**config.mk**
```make
export PLATFORM = ihp-sg13g2
export DESIGN_NAME = io_uart_flat
export DESIGN_NICKNAME = d
export VERILOG_FILES = /design/src/rtl/io_uart_if.sv /design/src/rtl/io_uart.sv /design/src/flat_wrapper.sv
export SDC_FILE = /design/constraint.sdc
export NUM_CORES = 1
export LEC_CHECK = 0
export BUFFER_PORTS_ARGS = -buffer_cell sg13g2_buf_2
export CORE_UTILIZATION = 25
export DETAILED_ROUTE_END_ITERATION = 8
export SYNTH_ARGS = -nofsm -noshare
export SYNTH_HDL_FRONTEND = slang
export SYNTH_SLANG_ARGS = --single-unit
```
**constraint.sdc**
```tcl
create_clock -name clk -period 1.55 [get_ports clk]
set_clock_uncertainty 0.15 [all_clocks]
set_input_delay 0.31 -clock clk [delete_from_list [all_inputs] [get_ports clk]]
set_output_delay 0.31 -clock clk [all_outputs]
set_load 0.05 [all_outputs]
```
**src/rtl/io_uart_if.sv**
```systemverilog
// CPU I/O bus bundle between the SYS strobe generator and the UART peripheral.
interface io_uart_if;
    logic        io_read_enable;
    logic        io_write_enable;
    logic [15:0] io_address;
    logic [15:0] io_write_data;
    logic [15:0] io_read_data;

    modport master (
        output io_read_enable,
        output io_write_enable,
        output io_address,
        output io_write_data,
        input  io_read_data
    );

    modport slave (
        input  io_read_enable,
        input  io_write_enable,
        input  io_address,
        input  io_write_data,
        output io_read_data
    );
endinterface

```
**src/rtl/io_uart.sv**
```systemverilog
// Memory-mapped 8N1 UART: TX FIFO + serializer, deserializer + RX FIFO,
// three-word register window (DATA, STAT, CLEAR) with a registered read port.
module io_uart #(
    parameter logic [15:0] BASE_ADDR    = 16'h0000,
    parameter logic [15:0] CLKS_PER_BIT = 16'd104,
    parameter int          TX_DEPTH     = 8,
    parameter int          RX_DEPTH     = 8
) (
    input  logic       clk,
    input  logic       reset,
    io_uart_if.slave   bus,
    input  logic       uart_rx,
    output logic       uart_tx
);

    localparam int          TX_AW     = $clog2(TX_DEPTH);
    localparam int          RX_AW     = $clog2(RX_DEPTH);
    localparam logic [15:0] BIT_LAST  = CLKS_PER_BIT - 16'd1;
    localparam logic [15:0] HALF_LAST = (CLKS_PER_BIT >> 1) - 16'd1;

    typedef enum logic [1:0] {TX_IDLE, TX_START, TX_DATA, TX_STOP} tx_state_t;
    typedef enum logic [2:0] {RX_IDLE, RX_START, RX_DATA, RX_STOP, RX_HOLD} rx_state_t;

    // ---------------- register window decode ----------------
    logic sel_data, sel_stat, sel_clear;
    logic wr_data, rd_data, wr_clear;
    logic [2:0] clr_mask;

    assign sel_data  = (bus.io_address == BASE_ADDR);
    assign sel_stat  = (bus.io_address == BASE_ADDR + 16'd4);
    assign sel_clear = (bus.io_address == BASE_ADDR + 16'd8);
    assign wr_data   = bus.io_write_enable & sel_data;
    assign rd_data   = bus.io_read_enable & sel_data;
    assign wr_clear  = bus.io_write_enable & sel_clear;
    assign clr_mask  = wr_clear ? bus.io_write_data[2:0] : 3'b000;

    // Upper write-data byte has no function in this peripheral.
    logic unused_wdata;
    assign unused_wdata = ^bus.io_write_data[15:8];

    // ---------------- TX FIFO ----------------
    logic [7:0]     tx_mem [TX_DEPTH];
    logic [TX_AW:0] tx_wr_ptr, tx_rd_ptr;
    logic           tx_fifo_empty, tx_fifo_full, tx_push, tx_pop;
    logic [7:0]     tx_head;

    assign tx_fifo_empty = (tx_wr_ptr == tx_rd_ptr);
    assign tx_fifo_full  = ((tx_wr_ptr ^ tx_rd_ptr) == {1'b1, {TX_AW{1'b0}}});
    assign tx_push       = wr_data & ~tx_fifo_full;
    assign tx_head       = tx_mem[tx_rd_ptr[TX_AW-1:0]];

    // TX FIFO pointers advance on accepted push and serializer pop.
    always_ff @(posedge clk) begin
        // NOTE: sequential state always uses non-blocking assignments so every
        // register samples pre-edge values regardless of statement order.
        if (reset) begin
            tx_wr_ptr <= '0;
            tx_rd_ptr <= '0;
        end else begin
            if (tx_push) tx_wr_ptr <= tx_wr_ptr + 1'b1;
            if (tx_pop)  tx_rd_ptr <= tx_rd_ptr + 1'b1;
        end
    end

    // TX FIFO storage write.
    always_ff @(posedge clk) begin
        // NOTE: storage is deliberately not reset; the pointers define which
        // entries are valid, and a reset-free array maps onto plain RAM.
        if (tx_push) tx_mem[tx_wr_ptr[TX_AW-1:0]] <= bus.io_write_data[7:0];
    end

    // ---------------- TX serializer ----------------
    tx_state_t   tx_state, tx_state_n;
    logic [15:0] tx_timer, tx_timer_n;
    logic [2:0]  tx_bit, tx_bit_n;
    logic [7:0]  tx_shift, tx_shift_n;
    logic        tx_bit_done, tx_empty;

    assign tx_bit_done = (tx_timer == BIT_LAST);
    assign tx_empty    = tx_fifo_empty & (tx_state == TX_IDLE);

    // TX state register and serial output register.
    always_ff @(posedge clk) begin
        if (reset) begin
            tx_state <= TX_IDLE;
            tx_timer <= '0;
            tx_bit   <= '0;
            tx_shift <= '0;
            uart_tx  <= 1'b1;
        end else begin
            tx_state <= tx_state_n;
            tx_timer <= tx_timer_n;
            tx_bit   <= tx_bit_n;
            tx_shift <= tx_shift_n;
            uart_tx  <= (tx_state == TX_START) ? 1'b0 :
                        (tx_state == TX_DATA)  ? tx_shift[0] : 1'b1;
        end
    end

    // TX next-state: STOP chains straight into the next START when bytes wait.
    always_comb begin
        // NOTE: every combinational output gets a default first so no path
        // leaves it unassigned, which would otherwise infer a latch.
        tx_state_n = tx_state;
        tx_timer_n = tx_timer + 16'd1;
        tx_bit_n   = tx_bit;
        tx_shift_n = tx_shift;
        tx_pop     = 1'b0;
        unique case (tx_state)
            TX_IDLE: begin
                tx_timer_n = '0;
                if (!tx_fifo_empty) begin
                    tx_pop     = 1'b1;
                    tx_shift_n = tx_head;
                    tx_state_n = TX_START;
                end
            end
            TX_START: begin
                if (tx_bit_done) begin
                    tx_timer_n = '0;
                    tx_bit_n   = '0;
                    tx_state_n = TX_DATA;
                end
            end
            TX_DATA: begin
                if (tx_bit_done) begin
                    tx_timer_n = '0;
                    tx_shift_n = {1'b0, tx_shift[7:1]};
                    tx_bit_n   = tx_bit + 3'd1;
                    if (tx_bit == 3'd7) tx_state_n = TX_STOP;
                end
            end
            TX_STOP: begin
                if (tx_bit_done) begin
                    tx_timer_n = '0;
                    if (!tx_fifo_empty) begin
                        tx_pop     = 1'b1;
                        tx_shift_n = tx_head;
                        tx_state_n = TX_START;
                    end else begin
                        tx_state_n = TX_IDLE;
                    end
                end
            end
            default: tx_state_n = TX_IDLE;
        endcase
    end

    // ---------------- RX deserializer ----------------
    logic        rx_sync1, rx_sync2, rx_prev;
    rx_state_t   rx_state, rx_state_n;
    logic [15:0] rx_timer, rx_timer_n;
    logic [2:0]  rx_bit, rx_bit_n;
    logic [7:0]  rx_shift, rx_shift_n;
    logic        rx_byte_valid, rx_frame_bad;

    // Two-flop synchronizer plus a delayed copy for falling-edge detection.
    always_ff @(posedge clk) begin
        if (reset) begin
            rx_sync1 <= 1'b1;
            rx_sync2 <= 1'b1;
            rx_prev  <= 1'b1;
        end else begin
            rx_sync1 <= uart_rx;
            rx_sync2 <= rx_sync1;
            rx_prev  <= rx_sync2;
        end
    end

    // RX state register.
    always_ff @(posedge clk) begin
        if (reset) begin
            rx_state <= RX_IDLE;
            rx_timer <= '0;
            rx_bit   <= '0;
            rx_shift <= '0;
        end else begin
            rx_state <= rx_state_n;
            rx_timer <= rx_timer_n;
            rx_bit   <= rx_bit_n;
            rx_shift <= rx_shift_n;
        end
    end

    // RX next-state: half-bit start check, then one sample per bit period.
    always_comb begin
        rx_state_n    = rx_state;
        rx_timer_n    = rx_timer + 16'd1;
        rx_bit_n      = rx_bit;
        rx_shift_n    = rx_shift;
        rx_byte_valid = 1'b0;
        rx_frame_bad  = 1'b0;
        unique case (rx_state)
            RX_IDLE: begin
                rx_timer_n = '0;
                if (rx_prev && !rx_sync2) rx_state_n = RX_START;
            end
            RX_START: begin
                if (rx_timer == HALF_LAST) begin
                    rx_timer_n = '0;
                    rx_bit_n   = '0;
                    // A line already high again was only a glitch.
                    rx_state_n = rx_sync2 ? RX_IDLE : RX_DATA;
                end
            end
            RX_DATA: begin
                if (rx_timer == BIT_LAST) begin
                    rx_timer_n = '0;
                    rx_shift_n = {rx_sync2, rx_shift[7:1]};
                    rx_bit_n   = rx_bit + 3'd1;
                    if (rx_bit == 3'd7) rx_state_n = RX_STOP;
                end
            end
            RX_STOP: begin
                if (rx_timer == BIT_LAST) begin
                    rx_timer_n = '0;
                    if (rx_sync2) begin
                        rx_byte_valid = 1'b1;
                        rx_state_n    = RX_IDLE;
                    end else begin
                        rx_frame_bad = 1'b1;
                        rx_state_n   = RX_HOLD;
                    end
                end
            end
            RX_HOLD: begin
                // Wait out a break/bad frame before looking for a new start.
                rx_timer_n = '0;
                if (rx_sync2) rx_state_n = RX_IDLE;
            end
            default: rx_state_n = RX_IDLE;
        endcase
    end

    // ---------------- RX FIFO ----------------
    logic [7:0]     rx_mem [RX_DEPTH];
    logic [RX_AW:0] rx_wr_ptr, rx_rd_ptr;
    logic           rx_fifo_empty, rx_fifo_full, rx_push, rx_pop;
    logic [7:0]     rx_head;

    assign rx_fifo_empty = (rx_wr_ptr == rx_rd_ptr);
    assign rx_fifo_full  = ((rx_wr_ptr ^ rx_rd_ptr) == {1'b1, {RX_AW{1'b0}}});
    assign rx_push       = rx_byte_valid & ~rx_fifo_full;
    assign rx_pop        = rd_data & ~rx_fifo_empty;
    assign rx_head       = rx_mem[rx_rd_ptr[RX_AW-1:0]];

    // RX FIFO pointers advance on received byte and CPU DATA read.
    always_ff @(posedge clk) begin
        if (reset) begin
            rx_wr_ptr <= '0;
            rx_rd_ptr <= '0;
        end else begin
            if (rx_push) rx_wr_ptr <= rx_wr_ptr + 1'b1;
            if (rx_pop)  rx_rd_ptr <= rx_rd_ptr + 1'b1;
        end
    end

    // RX FIFO storage write.
    always_ff @(posedge clk) begin
        if (rx_push) rx_mem[rx_wr_ptr[RX_AW-1:0]] <= rx_shift;
    end

    // ---------------- sticky status and read port ----------------
    logic        frame_err, rx_overrun, tx_overflow;
    logic [15:0] rd_next, rd_q;

    // Sticky bits: a set event in the same cycle as its CLEAR write wins.
    always_ff @(posedge clk) begin
        if (reset) begin
            frame_err   <= 1'b0;
            rx_overrun  <= 1'b0;
            tx_overflow <= 1'b0;
        end else begin
            frame_err   <= (frame_err   & ~clr_mask[2]) | rx_frame_bad;
            rx_overrun  <= (rx_overrun  & ~clr_mask[1]) | (rx_byte_valid & rx_fifo_full);
            tx_overflow <= (tx_overflow & ~clr_mask[0]) | (wr_data & tx_fifo_full);
        end
    end

    // Read mux from pre-edge state; CLEAR and unmapped addresses read as 0.
    always_comb begin
        rd_next = '0;
        if (sel_data) begin
            rd_next = rx_fifo_empty ? 16'h0000 : {7'b0, 1'b1, rx_head};
        end else if (sel_stat) begin
            rd_next = {11'b0, frame_err, rx_overrun, tx_overflow, ~rx_fifo_empty, tx_empty};
        end
    end

    // Registered read data, held until the next read strobe.
    always_ff @(posedge clk) begin
        if (reset)                   rd_q <= '0;
        else if (bus.io_read_enable) rd_q <= rd_next;
    end

    assign bus.io_read_data = rd_q;

endmodule

```
**src/flat_wrapper.sv**
```systemverilog
// flat-port wrapper written by rule: the top's interface ports become plain ports
module io_uart_flat 
#(
    parameter logic [15:0] BASE_ADDR    = 16'h0000,
    parameter logic [15:0] CLKS_PER_BIT = 16'd104,
    parameter int          TX_DEPTH     = 8,
    parameter int          RX_DEPTH     = 8
)
  (clk, reset, uart_rx, uart_tx, bus_io_read_enable, bus_io_write_enable, bus_io_address, bus_io_write_data, bus_io_read_data);
  io_uart_if bus_i ();
  input  logic clk;
  input  logic reset;
  input  logic uart_rx;
  output logic uart_tx;
  input wire logic [$bits(bus_i.io_read_enable)-1:0] bus_io_read_enable;
  input wire logic [$bits(bus_i.io_write_enable)-1:0] bus_io_write_enable;
  input wire logic [$bits(bus_i.io_address)-1:0] bus_io_address;
  input wire logic [$bits(bus_i.io_write_data)-1:0] bus_io_write_data;
  output wire logic [$bits(bus_i.io_read_data)-1:0] bus_io_read_data;
  assign bus_i.io_read_enable = bus_io_read_enable;
  assign bus_i.io_write_enable = bus_io_write_enable;
  assign bus_i.io_address = bus_io_address;
  assign bus_i.io_write_data = bus_io_write_data;
  assign bus_io_read_data = bus_i.io_read_data;
  io_uart #(.BASE_ADDR(BASE_ADDR), .CLKS_PER_BIT(CLKS_PER_BIT), .TX_DEPTH(TX_DEPTH), .RX_DEPTH(RX_DEPTH)) u_core (.clk(clk), .reset(reset), .bus(bus_i), .uart_rx(uart_rx), .uart_tx(uart_tx));
endmodule
```
==> results of run 1 <==
## layer usage
layer	GRT usage	up-vias
Metal5	0	-
Metal2	0.105	3129
Metal4	0	0
Metal1	-	3910
Metal3	0.0684	62
## state kept, by name, indices dropped and copies added, names as in the netlist, 2 cells and up, named ones only
signal and count:
u_core.bus.io_read_data 9, u_core.rx_bit 3, u_core.rx_mem 64, u_core.rx_rd_ptr 4
u_core.rx_shift 8, u_core.rx_state 3, u_core.rx_timer 16, u_core.rx_wr_ptr 4
u_core.tx_bit 3, u_core.tx_mem 64, u_core.tx_rd_ptr 4, u_core.tx_shift 8
u_core.tx_state 2, u_core.tx_timer 16, u_core.tx_wr_ptr 4
## cell type report
cell class                 count  area (µm²)  share of cell area
sequential                   225       11000               0.453
multi-input combinational    585        7940               0.326
clock buffer                  42        1910              0.0782
timing repair buffer         179        1690              0.0694
tie                          232        1680              0.0691
inverter                      18        98.0             0.00402
clock inverter                 1        5.44            0.000223
## cell families after synthesis
| logic type | share of synthesized area |
|---|---|
| AO/OA/AOI/OAI | 0.0369 |
| XOR/XNOR | 0.0416 |
| buffers and inverters | 0.0514 |
| flip-flops | 0.554 |
| multiplexers | 0.184 |
| other | 0.000730 |
| AND/OR/NAND/NOR | 0.131 |
## metrics by stage
stage | util | cell area [µm²]
2_1_floorplan | - | 21600
3_3_place_gp | 0.283 | 22300
3_5_place_dp | 0.283 | 22300
4_1_cts | 0.308 | 24200
5_1_grt | 0.310 | 24400
6_report | 0.310 | 24400
## critical path, cell delays in order, from the launching register on
cell and delay (ns):
dfrbpq_2 0.18, nor4_2 0.18, nand4_1 0.15, buf_2 0.12
nor4_2 0.16, buf_8 0.12, and4_1 0.19, buf_8 0.11
mux2_1 0.16
## cell usage after synthesis, types with 2 or more instances
library cell | instances | area, µm²
and2_1 | 11 | 99.8
and4_1 | 2 | 29.0
inv_1 | 18 | 98.0
o21ai_1 | 40 | 363
nor3_1 | 19 | 172
nand3b_1 | 3 | 38.1
nor3_2 | 3 | 49.0
mux4_1 | 32 | 1220
xnor2_1 | 25 | 363
or4_1 | 3 | 43.5
buf_8 | 6 | 142
dfrbpq_1 | 225 | 11000
nand3_1 | 33 | 299
nand2b_1 | 21 | 191
nor2b_1 | 13 | 118
a21oi_1 | 29 | 263
nor2_1 | 62 | 450
buf_2 | 27 | 245
nand2_2 | 2 | 21.8
or2_1 | 8 | 72.6
nor4_2 | 7 | 152
and3_1 | 5 | 63.5
buf_1 | 48 | 348
buf_4 | 13 | 189
xor2_1 | 32 | 464
a22oi_1 | 6 | 65.1
nor4_1 | 15 | 163
mux2_1 | 134 | 2430
nand4_1 | 21 | 229
nand2_1 | 53 | 385
## power by group through the flow
stage	logic, mW	registers (mW)	clock network, mW
floorplan	0.255	8.00	0
detailed placement	0.368	8.00	0
finish	0.378	7.93	5.77
CTS	0.370	7.93	5.84
global placement	0.364	7.99	0
global route	0.432	7.93	6.06
## path summary, 6_finish.rpt
path / from / endpoint
setup / recovery: u_core.rx_timer[15] / u_core.rx_mem[7][2]
hold / removal: uart_rx / u_core.rx_sync1
setup reg to reg: u_core.rx_timer[15] / u_core.rx_mem[7][2]
hold reg to reg: u_core.bus.io_read_data[6] / u_core.bus.io_read_data[6]
## timing repair
item                       in CTS  in global routing
setup buffers                   2                  2
pin swaps                       6                 12
resized for setup               6                 18
setup endpoints to repair      96                141
## cell usage in the layout, fill, tap and decap left out, types with 2 or more instances in the layout
cell      count
xor2_1       32
and3_1        5
inv_1        19
nor2_1       61
buf_4        14
nor3_2        7
nand2b_1     21
or4_1         3
tiehi       225
nor4_2       15
and2_1       11
nand3_1      33
nor2_2        2
nand4_1      21
mux4_1       32
or2_1         8
buf_16       42
nor4_1        7
nor3_1       15
dfrbpq_2      3
a21oi_1      29
buf_1       101
nand3b_1      3
buf_2        52
buf_8        12
xnor2_1      25
and4_1        2
nand2_2       2
mux2_1      134
o21ai_1      40
nand2_1      53
tielo         7
dfrbpq_1    222
a22oi_1       6
nor2b_1      13
==> flow_summary.yaml, run 1 <==
run_status:
  status: "finished with violations"
  violations: "setup timing"
timing:
  slew_headroom: 0.883
  grt_setup_unrepaired: "true"
  fin_crit_ns: 1.65
  hold_violations: 0
  fin_ws_ns: -0.104
  post-route-period-util: 1.07
  finalSetupViolations: 67
  clock.fmax_mhz: 605
  worst_pin_slew_ns: 0.294
  slew_violations: 0
  drv_fanout: 0
  final.setup.tns_ns: -4.75
  fin_hold_ws_ns: 0.0948
floorplan:
  core_um2: 78700
  fp-row-count: 74
  initial_utilization: 0.253
  fp.dieW_um: 317
  nWellTaps: 0
  die_area_um2: 100000
  ios: 54
  chipHeight_um: 317
layout:
  drive_gt1_frac: 0.118
  layout.cells.non_filler: 1282
  syn_to_final_growth_pct: 22.5
  nets: 1316
  fillCellCount: 5088
  n_antenna_cell: 0
routing:
  routedWlPerCell_um: 25.3
  wirelength_um: 32500
  top_layer: "Metal4"
  metal2Wirelength_um: 17800
  num_vias: 7101
  initialDrtViolationCount: 272
  metal4WireLength_um: 294
  dr.pass1.iters: 4
  drc_errors: 0
  ant_nets: 0
  viasPerCell: 5.54
  routed-wl-metal3_um: 14400
hold_path:
  min_path_cells: 2
  hold_path_class: "input port to register"
clocking:
  cts_made_buffers: 38
  cts_tree: "built"
  path_clk_slew_ns: 0.02
  clk_path_buf_depth: 3
  cts.sinks: 225
  hold_buffers: 0
  cts_root_buf: "buf_16"
  clock_latency_ns: 0.26
  h-tree-depth: 3
global_route:
  grt_pass1_wl_um: 51600
  grt_max_degree: 9
  track_usage: 0.0425
  grt_pass1_vias: 7717
  overflow: 0
  antenna_found_initial: 0
critical_path:
  r2r_slack_ns: -0.10
  path_max_fanout: 8
  worstSetupPathType: "register to register"
  cp-end-kind: "register"
  start_kind: "register"
  crit_arrival_ns: 1.64
  r2r_cells: 8
  required_ns: 1.53
placed_design:
  placed_cells: 1236
  routabilityCongestion: 0.501
  dpl.hpwl_um: 23900
  io_buffer_count: 38
  place_ws_ns: -0.211
power_and_ir_drop:
  pwr-share-seq: 0.563
  power.total_mw: 14.1
  ir_worst_vdd_mv: 11.6
  combPwrFrac: 0.027
  p_switching_mw: 2.12
  p_int_mw: 12.0
  p_sw_frac: 0.150
  power_leakage_nw: 3530
  p_per_area_nw_per_um2: 578
  clkPwrFrac: 0.410
synthesis:
  avgSynthCellArea_um2: 21.5
  syn_inst: 924
  ys_warn_count: 1
  ys_seq_elements: 225
  synth_cell_types: 38
  synth_ff_type: "dfrbpq_1"
  syn-cell-area_um2: 19900
  yosysSeqAreaShare: 0.554
flow_run:
  drv_cap: 0
(Power assumes the default switching activity.)
==> run 2, diff against run 1 <==
RECOVER_POWER = 100   (was unset)
REMOVE_ABC_BUFFERS = 1   (was unset)
==> flow_summary.yaml, run 2 (synthesis gave the netlist of run 1 again) <==
routing:
  dr.pass1.iters: 4
  ant_nets: 0
  drc_errors: 0
  initialDrtViolationCount: 246
  num_vias: 7209
  routedWlPerCell_um: 25.5
  viasPerCell: 5.55
  wirelength_um: 33100
flow_run:
  drv_cap: 0
placed_design:
  placed_cell_area_um2: 22300
  dpl.hpwl_um: 24400
  placed_cells: 1243
  io_buffer_count: 38
  place_ws_ns: -0.240
  routabilityCongestion: 0.450
hold_path:
  hold_path_class: "input port to register"
critical_path:
  required_ns: 1.53
  cp_slowest_cell: "dfrbpq_1"
  path_max_fanout: 6
  cp_common_cell: "buf_2"
  path_buf_inv: 3
  crit_family: "simple AND/OR/NAND/NOR gates"
  slowest_delay_ns: 0.18
  worstSetupPathType: "register to register"
  cp-end-kind: "register"
  path_cells: "nor4_2 > nand4_1 > buf_2 > nor4_2 > buf_2 > nand2_2 > nor3_2 > buf_2 > mux2_1"
  crit_arrival_ns: 1.67
  r2r_slack_ns: -0.14
  start_kind: "register"
clocking:
  h-tree-depth: 3
  cts_root_buf: "buf_16"
  cts.sinks: 225
  cts_made_buffers: 38
  path_clk_slew_ns: 0.02
  clk_path_buf_depth: 3
  cts_tree: "built"
  clock_latency_ns: 0.26
layout:
  layout.cells.non_filler: 1298
  fin_util: 0.311
  n_antenna_cell: 0
  drive_gt1_frac: 0.110
  syn_to_final_growth_pct: 23.0
  design_area_um2: 24500
  nets: 1332
  final_cell_mix: "tiehi (225), dfrbpq_1 (224), mux2_1 (134)"
  layout_commonest_cell: "tiehi"
power_and_ir_drop:
  p_sw_frac: 0.151
  pwr-share-seq: 0.563
  clkPwrFrac: 0.410
  ir_worst_vdd_mv: 8.21
  p_per_area_nw_per_um2: 577
  p_switching_mw: 2.14
  power_leakage_nw: 3530
  p_int_mw: 12.0
  combPwrFrac: 0.027
timing:
  grt_setup_unrepaired: "true"
  drv_fanout: 0
  slew_headroom: 0.862
  post-route-period-util: 1.09
  fin_crit_ns: 1.69
  clock.fmax_mhz: 592
  slew_violations: 0
  finalSetupViolations: 149
  worst_pin_slew_ns: 0.347
  hold_violations: 0
  fin_ws_ns: -0.138
floorplan:
  ios: 54
  nWellTaps: 0
  initial_utilization: 0.253
  core_um2: 78700
  fp.dieW_um: 317
  fp-row-count: 74
  die_area_um2: 100000
  chipHeight_um: 317
global_route:
  grt_pass1_vias: 7746
  overflow: 0
  grt_max_degree: 9
  antenna_found_initial: 0
  grt_pass1_wl_um: 52200
  track_usage: 0.0431
run_status:
  status: "finished with violations"
  violations: "setup timing"
## run 2: changes by cell type in the layout (fill, tap and decap cells not counted), sizes merged
cell / previous run / this run
buf: 221 / 237
## run 2: per-stage QoR
stage / hold WS [ns] / power [mW] / setup TNS, ns
final: 0.0753 / 14.1 / -9.41
after CTS: 0.0371 / 14.2 / -6.18
after detailed placement: 0.128 / 8.36 / -22.21
after floorplan: 0.116 / 8.21 / -48.15
after global placement: 0.120 / 8.36 / -22.22
after global routing: 0.0410 / 14.5 / -23.62
## run 2: worst paths after layout
path | from | end | cells past startpoint
hold reg to reg | u_core.rx_sync1 | u_core.rx_sync2 | 1
setup reg to reg | u_core.rx_timer[10] | u_core.rx_mem[4][4] | 9
hold / removal | uart_rx | u_core.rx_sync1 | 2
setup / recovery | u_core.rx_timer[10] | u_core.rx_mem[4][4] | 9
## run 2: power by group through the flow
stage,combinational [mW],sequential [mW],clock [mW]
floorplan,0.200,8.01,0
global route,0.434,7.93,6.10
global placement,0.366,8.00,0
CTS,0.371,7.93,5.87
detailed placement,0.369,8.00,0
finish,0.381,7.93,5.79
## run 2: repair_timing
action / 4_1_cts / 5_1_grt
endpoints found under the hold margin: 0 / 0
cloned: 0 / 0
setup buffers: 3 / 10
gates resized for setup: 9 / 14
hold buffers: 0 / 0
pin swaps: 5 / 11
setup endpoints to repair: 74 / 138
## run 2: layout make-up
type / count / area, µm²
Fill cell: 5071 / 54200
Tie cell: 232 / 1680
Inverter: 18 / 98.0
Timing Repair Buffer: 195 / 1840
Clock buffer: 42 / 1910
Clock inverter: 1 / 5.44
Multi-Input combinational cell: 585 / 7900
Sequential cell: 225 / 11000
## run 2: worst register-to-register path, delay by kind of cell (launching register included)
family | cells | stage delay (ns)
and+or+nand+nor | 5 | 0.67
buffers and inverters | 3 | 0.40
muxes | 1 | 0.16
DFF | 1 | 0.18
## run 2: layer usage
layer / vias to the layer above / share of wire / GRT usage / wire length, µm
Metal1: 3954 / - / - / -
Metal2: 3160 / 0.56 / 0.109 / 18500
Metal3: 95 / 0.42 / 0.0677 / 13900
Metal4: 0 / 0.021 / 0 / 706
Metal5: - / 0 / 0 / 0
==> run 3, diff against run 2 <==
CORE_UTILIZATION = 55   (was 25)
PLACE_DENSITY = 0.79   (was unset)
==> flow_summary.yaml, run 3 (synthesis gave the netlist of run 1 again) <==
routing:
  dr.pass1.iters: 4
  drc_errors: 0
  wirelength_um: 32400
  metal2Wirelength_um: 19200
  routed-wl-metal3_um: 12100
  viasPerCell: 5.64
  initialDrtViolationCount: 385
  ant_nets: 0
  top_layer: "Metal4"
  metal4WireLength_um: 1070
  routedWlPerCell_um: 25.2
  num_vias: 7245
floorplan:
  chipHeight_um: 225
  fp.dieW_um: 225
  initial_utilization: 0.566
  die_area_um2: 50700
  fp-row-count: 49
  ios: 54
  nWellTaps: 0
  core_um2: 35100
hold_path:
  min_from: "uart_rx"
  hold_path_class: "input port to register"
layout:
  register_area_um2: 11000
  final_cell_mix: "tiehi (225), dfrbpq_1 (220), mux2_1 (134)"
  drive_gt1_frac: 0.115
  nets: 1319
  layout_commonest_cell: "tiehi"
  fin_util: 0.690
  fillCellCount: 1533
  design_area_um2: 24200
  n_antenna_cell: 0
  syn_to_final_growth_pct: 21.8
  layout.cells.non_filler: 1285
  multiInputGateArea_um2: 7980
timing:
  drv_fanout: 0
  fin_crit_ns: 1.67
  worst_pin_slew_ns: 0.356
  clock.fmax_mhz: 598
  fin_ws_ns: -0.122
  fin_hold_ws_ns: 0.0341
  slew_violations: 0
  hold_violations: 0
  finalSetupViolations: 70
  post-route-period-util: 1.08
  slew_headroom: 0.858
  grt_setup_unrepaired: "true"
  final.setup.tns_ns: -4.38
power_and_ir_drop:
  clkPwrFrac: 0.386
  p_per_area_nw_per_um2: 560
  pwr-share-seq: 0.585
  p_switching_mw: 2.03
  power.total_mw: 13.6
  combPwrFrac: 0.028
  p_int_mw: 11.5
  ir_worst_vdd_mv: 6.02
  power_leakage_nw: 843
  p_sw_frac: 0.150
flow_run:
  drv_cap: 0
run_status:
  status: "finished with violations"
  violations: "setup timing"
critical_path:
  crit_family: "simple AND/OR/NAND/NOR gates"
  path_max_fanout: 8
  slowest_delay_ns: 0.20
  path_cells: "nor4_2 > nand4_1 > buf_2 > nor4_2 > buf_8 > and4_1 > buf_8 > mux2_1"
  path_buf_inv: 3
  start_kind: "register"
  rr_startpoint: "u_core.rx_timer[13]"
  startpoint: "u_core.rx_timer[13]"
  cp_slowest_cell: "and4_1"
  cp-end-kind: "register"
  crit_arrival_ns: 1.69
  worstSetupPathType: "register to register"
  required_ns: 1.57
clocking:
  clk_path_buf_depth: 3
  h-tree-depth: 3
  hold_buffers: 0
  cts_made_buffers: 38
  cts_tree: "built"
  path_clk_slew_ns: 0.02
  clock_latency_ns: 0.29
  cts_root_buf: "buf_8"
  cts.sinks: 225
global_route:
  antenna_found_initial: 0
  overflow: 0
  grt_pass1_wl_um: 51300
  grt_max_degree: 9
  grt_pass1_vias: 7589
  track_usage: 0.0852
placed_design:
  place_ws_ns: -0.274
  placed_cells: 1225
  placed_cell_area_um2: 22200
  dpl.hpwl_um: 23200
  routabilityCongestion: 0.437
  io_buffer_count: 38
-- run 3: worst reg2reg max path: cells and delay by family (launching register included) --
kind          cells  stage delay (ns)
buf+inv           3             0.37
flops             1             0.18
mux               1             0.16
simple gates      4             0.69
-- run 3: final cells by class --
class / instances / area share
Clock inverter: 1 / 0.000225
Multi-Input combinational cell: 585 / 0.329
Sequential cell: 225 / 0.456
Timing Repair Buffer: 182 / 0.0707
Tie cell: 232 / 0.0695
Inverter: 18 / 0.00405
Clock buffer: 42 / 0.0706
-- run 3: worst paths after layout --
kind / slack [ns] / endpoint / cells after the start
worst max-delay path: -0.12 / u_core.rx_mem[7][5] / 8
worst min-delay path: 0.03 / u_core.rx_sync1 / 2
worst max register to register: -0.12 / u_core.rx_mem[7][5] / 8
worst min register to register: 0.13 / u_core.bus.io_read_data[5] / 2
-- run 3: power groups by stage --
stage	logic, mW	registers (mW)	clock network, mW
6_report	0.385	7.94	5.24
5_1_grt	0.434	7.94	5.50
4_1_cts	0.366	7.94	5.29
3_5_place_dp	0.361	8.00	0
3_3_place_gp	0.353	8.00	0
2_1_floorplan	0.200	8.01	0
-- run 3: what timing repair did --
| item | 4_1_cts | 5_1_grt |
|---|---|---|
| setup endpoints to repair | 83 | 139 |
| resized for setup | 6 | 30 |
| pin swaps | 8 | 19 |
| setup buffers | 5 | 13 |
-- run 3: routing by layer --
layer,vias to the layer above,track usage
Metal5,-,0
Metal4,0,0.000863
Metal3,117,0.116
Metal2,3202,0.237
Metal1,3926,-
